`config.mk`:
```
export PLATFORM = ihp-sg13g2
export DESIGN_NAME = nubus_slave_bridge
export DESIGN_NICKNAME = d
export VERILOG_FILES = /design/src/rtl/nubus_slave_bridge.sv
export SDC_FILE = /design/constraint.sdc
export NUM_CORES = 1
export LEC_CHECK = 0
export BUFFER_PORTS_ARGS = -buffer_cell sg13g2_buf_2
export CAP_MARGIN = 20
export CORE_ASPECT_RATIO = 1.25
export CORE_MARGIN = 35
export CORE_UTILIZATION = 52
export CTS_CLUSTER_DIAMETER = 40
export DETAILED_ROUTE_END_ITERATION = 8
export GPL_TIMING_DRIVEN = 0
export PLACE_DENSITY = 0.82
export SYNTH_ARGS = -nofsm -noshare
export SYNTH_HDL_FRONTEND = slang
export SYNTH_SLANG_ARGS = --single-unit
```
`constraint.sdc`:
```
create_clock -name nub_clkn -period 3.7 [get_ports nub_clkn]
set_clock_uncertainty 0.15 [all_clocks]
set_input_delay 0.185 -clock nub_clkn [delete_from_list [all_inputs] [get_ports nub_clkn]]
set_output_delay 0.185 -clock nub_clkn [all_outputs]
set_load 0.02 [all_outputs]
```
`src/rtl/nubus_slave_bridge.sv`:
```
// NuBus slave bridge: decodes slot/super-slot starts, runs the shared-memory
// handshake and terminates each accepted transfer with a status-coded ACK.
module nubus_slave_bridge #(
   parameter logic [3:0]               SLOTS_ADDRESS  = 4'hF,
   parameter int                       NUM_WINDOWS    = 2,
   parameter logic [8*NUM_WINDOWS-1:0] WIN_MASK       = 16'hF0C0,
   parameter logic [8*NUM_WINDOWS-1:0] WIN_ADDR       = 16'h9000,
   parameter int                       TIMEOUT_CYCLES = 255
) (
   input  logic                   nub_clkn,
   input  logic                   nub_reset,
   input  logic [3:0]             nub_idn,
   input  logic                   nub_startn_i,
   input  logic                   nub_tm1n_i,
   input  logic                   nub_tm0n_i,
   input  logic [31:0]            nub_adn_i,
   output logic [31:0]            nub_adn_o,
   output logic                   nub_ad_oe,
   output logic                   nub_ackn_o,
   output logic                   nub_tm1n_o,
   output logic                   nub_tm0n_o,
   output logic                   nub_ctl_oe,
   output logic                   mem_valid,
   output logic [31:0]            mem_addr,
   output logic [31:0]            mem_wdata,
   output logic [3:0]             mem_wstrb,
   input  logic                   mem_ready,
   input  logic [31:0]            mem_rdata,
   output logic [NUM_WINDOWS:0]   mem_sel,
   output logic [7:0]             stat_timeouts
);

   typedef enum logic [1:0] {S_IDLE, S_WDATA, S_ACCESS, S_ACK} state_t;

   // Status on {tm1n, tm0n} during ACK
   localparam logic [1:0] ST_OK  = 2'b00;
   localparam logic [1:0] ST_ERR = 2'b10;
   localparam logic [1:0] ST_TO  = 2'b01;
   localparam logic [15:0] WD_LAST = 16'(TIMEOUT_CYCLES - 1);

   state_t               state_q;
   logic                 write_q;
   logic [15:0]          wd_q;
   logic [31:0]          adn_q;
   logic                 ad_oe_q;
   logic                 ackn_q;
   logic [1:0]           stat_q;
   logic                 ctl_oe_q;
   logic                 valid_q;
   logic [31:0]          addr_q;
   logic [31:0]          wdata_q;
   logic [3:0]           wstrb_q;
   logic [NUM_WINDOWS:0] sel_q;
   logic [7:0]           tocnt_q;

   logic [31:0]          addr_d;
   logic                 slot_hit_d;
   logic [NUM_WINDOWS:0] sel_d;
   logic                 hit_d;
   logic [3:0]           strb_d;
   logic                 reserved_d;

   assign addr_d     = ~nub_adn_i;
   assign slot_hit_d = (addr_d[31:28] == SLOTS_ADDRESS) && (addr_d[27:24] == ~nub_idn);
   assign hit_d      = |sel_d;

   // Walk windows high to low so the lowest matching index ends up selected; slot space beats all.
   always_comb begin
      sel_d = '0;
      for (int i = NUM_WINDOWS - 1; i >= 0; i--) begin
         if ((addr_d[31:24] & WIN_MASK[8*i +: 8]) == WIN_ADDR[8*i +: 8]) begin
            sel_d        = '0;
            sel_d[i + 1] = 1'b1;
         end
      end
      if (slot_hit_d) sel_d = (NUM_WINDOWS + 1)'(1);
   end

   always_comb begin
      strb_d     = 4'b0000;
      reserved_d = 1'b0;
      if (!nub_tm0n_i) begin
         strb_d = 4'b0001 << addr_d[1:0];
      end else begin
         case (addr_d[1:0])
            2'b00:   strb_d = 4'hF;
            2'b01:   strb_d = 4'h3;
            2'b11:   strb_d = 4'hC;
            default: reserved_d = 1'b1;
         endcase
      end
   end

   always_ff @(negedge nub_clkn or posedge nub_reset) begin
      if (nub_reset) begin
         state_q  <= S_IDLE;
         write_q  <= 1'b0;
         wd_q     <= '0;
         adn_q    <= '1;
         ad_oe_q  <= 1'b0;
         ackn_q   <= 1'b1;
         stat_q   <= 2'b11;
         ctl_oe_q <= 1'b0;
         valid_q  <= 1'b0;
         addr_q   <= '0;
         wdata_q  <= '0;
         wstrb_q  <= '0;
         sel_q    <= '0;
         tocnt_q  <= '0;
      end else begin
         case (state_q)
            S_IDLE: begin
               if (!nub_startn_i && hit_d) begin
                  addr_q  <= addr_d;
                  sel_q   <= sel_d;
                  write_q <= ~nub_tm1n_i;
                  if (reserved_d) begin
                     wstrb_q  <= '0;
                     ctl_oe_q <= 1'b1;
                     ackn_q   <= 1'b0;
                     stat_q   <= ST_ERR;
                     state_q  <= S_ACK;
                  end else if (!nub_tm1n_i) begin
                     wstrb_q <= strb_d;
                     state_q <= S_WDATA;
                  end else begin
                     wstrb_q <= '0;
                     valid_q <= 1'b1;
                     wd_q    <= '0;
                     state_q <= S_ACCESS;
                  end
               end
            end
            S_WDATA: begin
               wdata_q <= ~nub_adn_i;
               valid_q <= 1'b1;
               wd_q    <= '0;
               state_q <= S_ACCESS;
            end
            S_ACCESS: begin
               wd_q <= wd_q + 16'd1;
               if (mem_ready) begin
                  valid_q  <= 1'b0;
                  ctl_oe_q <= 1'b1;
                  ackn_q   <= 1'b0;
                  stat_q   <= ST_OK;
                  if (!write_q) begin
                     ad_oe_q <= 1'b1;
                     adn_q   <= ~mem_rdata;
                  end
                  state_q <= S_ACK;
               end else if ((TIMEOUT_CYCLES != 0) && (wd_q == WD_LAST)) begin
                  valid_q  <= 1'b0;
                  ctl_oe_q <= 1'b1;
                  ackn_q   <= 1'b0;
                  stat_q   <= ST_TO;
                  if (tocnt_q != 8'hFF) tocnt_q <= tocnt_q + 8'd1;
                  state_q <= S_ACK;
               end
            end
            default: begin
               ctl_oe_q <= 1'b0;
               ackn_q   <= 1'b1;
               stat_q   <= 2'b11;
               ad_oe_q  <= 1'b0;
               adn_q    <= '1;
               state_q  <= S_IDLE;
            end
         endcase
      end
   end

   assign nub_adn_o     = adn_q;
   assign nub_ad_oe     = ad_oe_q;
   assign nub_ackn_o    = ackn_q;
   assign nub_tm1n_o    = stat_q[1];
   assign nub_tm0n_o    = stat_q[0];
   assign nub_ctl_oe    = ctl_oe_q;
   assign mem_valid     = valid_q;
   assign mem_addr      = addr_q;
   assign mem_wdata     = wdata_q;
   assign mem_wstrb     = wstrb_q;
   assign mem_sel       = sel_q;
   assign stat_timeouts = tocnt_q;

endmodule

```
==> reports/results.tsv <==
stage	metric	value	unit
outcome	status	finished with violations	
outcome	failing checks	max-fanout violations	
route	via/cell ratio	5.89	
floorplanning	die area	45200	sq um
layout	Core Util, Final	75.5	%
synth	flops & latches, synth	136	
sta	slew margin rel.	86.8	%
global_routing	global-route wire length before repair	45500	microns
synth	leading area contributor after synthesis	dfrbpq_1	
route	Detail Route Antenna Nets	0	
global_routing	grt total ovfl	0	
pwr	clock network fraction of total power	31.9	%
route	Iteration-0 DRC Markers	391	
clock_tree	total CTS buffers	49	
clock_tree	hold_buf cts	0	
global_routing	initial antenna violation count	0	
clock_tree	clk buf depth	3	
sta	max-fanout violation count	1	
synth	Syn Area/Cell	18.0	sq um
global_routing	vias in the first global route	5733	
clock_tree	clock transition at the registers of the reported paths	0.03	ns
floorplanning	number of tapcells	0	
setup_path	Max FO, Critical Path	8	
synth	Seq/Total Area, Yosys	63.3	%
setup_path	CP Data Arrival Time	1.87	ns
synth	post-synth top area share	63.3	%
clock_tree	CTS root buf	buf_8	
clock_tree	post-cts sizing count	0	
sta	Final Max Slew Viols	0	
global_routing	largest net degree at the start of global routing	17	
clock_tree	Setup Buffers After CTS	0	
global_routing	total track usage	9.07	%
placed_design	port bufs	187	
layout	ratio of cells with drive above 1 in the final layout	24.6	%
floorplanning	Die Width	197	microns
layout	area delta synth->final	41.2	%
sta	final hold slack	0.131	ns
pwr	Pint	4.79	mW
pwr	Combinational Power Share	24.5	%
floorplanning	Rows	41	
pwr	sw frac	30.2	%
route	number of remaining DRC errors	0	
setup_path	Worst path max stage delay	0.24	ns
floorplanning	I/O pins	191	
clock_tree	H-tree Lvls	5	
placed_design	routability cong.	0.554	
route	Metal2 WL	18600	microns
sta	final hold vios	0	
min_path	HP Class	register to register	
synth	synth unique cells	30	
synth	yosys warns	1	
pwr	Sequential Power Share	43.7	%
route	drt pass-1 iters	6	
sta	Setup Viol. Count Final	0	
route	WL/cell	31.3	microns
synth	most frequent cell after synthesis	dfrbpq_1	
layout	Final nets	1081	
floorplanning	core box area	19700	sq um
sta	Worst-Margin Slew	0.331	ns
floorplanning	Die H	229	microns
route	via count	5971	
synth	synth top area cells	dfrbpq_1 (63%), o21ai_1 (7.4%), nand2_1 (6.2%), inv_1 (4.2%), a22oi_1 (3.7%)	
floorplanning	Initial Util	53.4	%
synth	Synthesized Nets	658	
clock_tree	Clk Latency, worst-skew pair	0.38	ns
setup_path	startpoint types	primary input	
route	final wirelength	31700	microns
setup_path	CP max-delay cell	nor3_1	
pwr	net switching power	2.08	mW
clock_tree	Clock Sinks	136	
sta	RSZ-0062 raised after global routing	no	
setup_path	crit path capture type	register	
layout	diode count	0	
synth	Primary FF master, synth	dfrbpq_1	
placed_design	dpl hpwl	23600	microns
pwr	final total power	6.87	mW
clock_tree	CTS tree	done	
route	Metal4 routed WL	2150	microns
setup_path	crit path cell chain	buf_2 > xor2_1 > nor3_1 > a22oi_1 > or3_1 > buf_1 > buf_4 > buf_1 > buf_2 > buf_1 > o21ai_1	
synth	Cell Area, Synth	10500	sq um
synth	most common library cells after synthesis	dfrbpq_1 (136), nand2_1 (90), o21ai_1 (86), inv_1 (82), a22oi_1 (36)	
run	max-cap check violation count	0	
setup_path	Setup CP Type	primary input to register	
pwr	Power Dens Cells	462	nW/um^2
setup_path	CP required	1.93	ns
synth	Post-Synthesis Cells	584	
pwr	maximum vdd drop	10.8	mV
pwr	Leakage	426	nW
setup_path	crit-path most repeated cell	buf_1	
route	wire length on Metal3	10900	microns
-- layout by cell type (no fill, tap or decap), types with 9 or more instances in the layout --
cell	count
a22oi_1	36
buf_1	75
buf_16	16
buf_2	193
buf_8	35
dfrbpq_1	136
inv_1	224
nand2_1	90
nand2b_1	9
nor2_1	20
nor3_1	12
o21ai_1	86
xnor2_1	14
-- metal layers --
layer	vias up	part of all wire (%)	global-route usage, %
Metal1	2897	-	-
Metal2	2737	59	26.7
Metal3	329	34	11.0
Metal4	8	6.8	0.459
Metal5	-	0.16	0
-- state kept, by name, summed over array words and instances (netlist names) --
| register | count |
|---|---|
| mem_addr | 32 |
| mem_sel | 3 |
| mem_valid | 1 |
| mem_wdata | 32 |
| mem_wstrb | 4 |
| nub_ackn_o | 1 |
| nub_ad_oe | 1 |
| nub_adn_o | 32 |
| nub_ctl_oe | 1 |
| stat_q | 2 |
| stat_timeouts | 8 |
| state_q | 2 |
| wd_q | 16 |
| write_q | 1 |
-- cells by family after synthesis --
group / Yosys count / synth area share [%]
buffers and inverters: 117 / 7.20
xor gates and xnor gates: 20 / 2.76
muxes: 3 / 0.517
AOI/OAI and AO/OA: 139 / 12.9
DFF: 136 / 63.3
and+or+nand+nor: 169 / 13.3
-- critical path: cells and delay by family --
family	cells	cell delay [ns]
AOI/OAI and AO/OA	2	0.38
xor gates and xnor gates	1	0.11
and+or+nand+nor	2	0.42
buffers and inverters	6	0.77
-- area by class of cell --
| class | instances | area [sq um] |
|---|---|---|
| buffer | 35 | 312 |
| clock buffer | 49 | 1500 |
| clock inverter | 144 | 784 |
| fill | 822 | 4840 |
| inverter | 81 | 443 |
| multi-input combinational | 331 | 3110 |
| sequential | 136 | 6660 |
| timing repair buffer | 237 | 2060 |
-- power groups by stage --
stage	clock network, mW	logic (mW)	registers (mW)
6_report	2.19	1.68	3.00
5_1_grt	2.33	1.83	3.04
4_1_cts	2.17	1.69	3.00
3_5_place_dp	0.158	1.65	3.00
3_3_place_gp	0.158	1.55	2.98
2_1_floorplan	0.158	0.678	3.17
-- metrics by stage --
step	setup slack, ns	cells	TNS (ns)	cell area (sq um)
floorplan	0.120	584	0	10500
global placement	-0.326	771	-39.04	12200
detailed placement	-0.301	821	-5.18	12600
CTS	0.0719	1013	0	14900
global route	0.0133	1013	0	14900
finish	0.0617	1013	0	14900
-- final timing paths --
kind	start	end	slack [ns]	cells after the start
setup / recovery	nub_adn_i[26]	mem_addr[28]	0.06	11
hold / removal	nub_ad_oe	nub_ad_oe	0.13	2
setup reg to reg	state_q[0]	stat_timeouts[5]	1.85	8
hold reg to reg	nub_ad_oe	nub_ad_oe	0.13	2
max in group asynchronous	nub_reset	nub_ctl_oe	0.95	5
min in group asynchronous	nub_reset	write_q	1.88	3
Note: power is estimated with default switching activity, not from simulation.
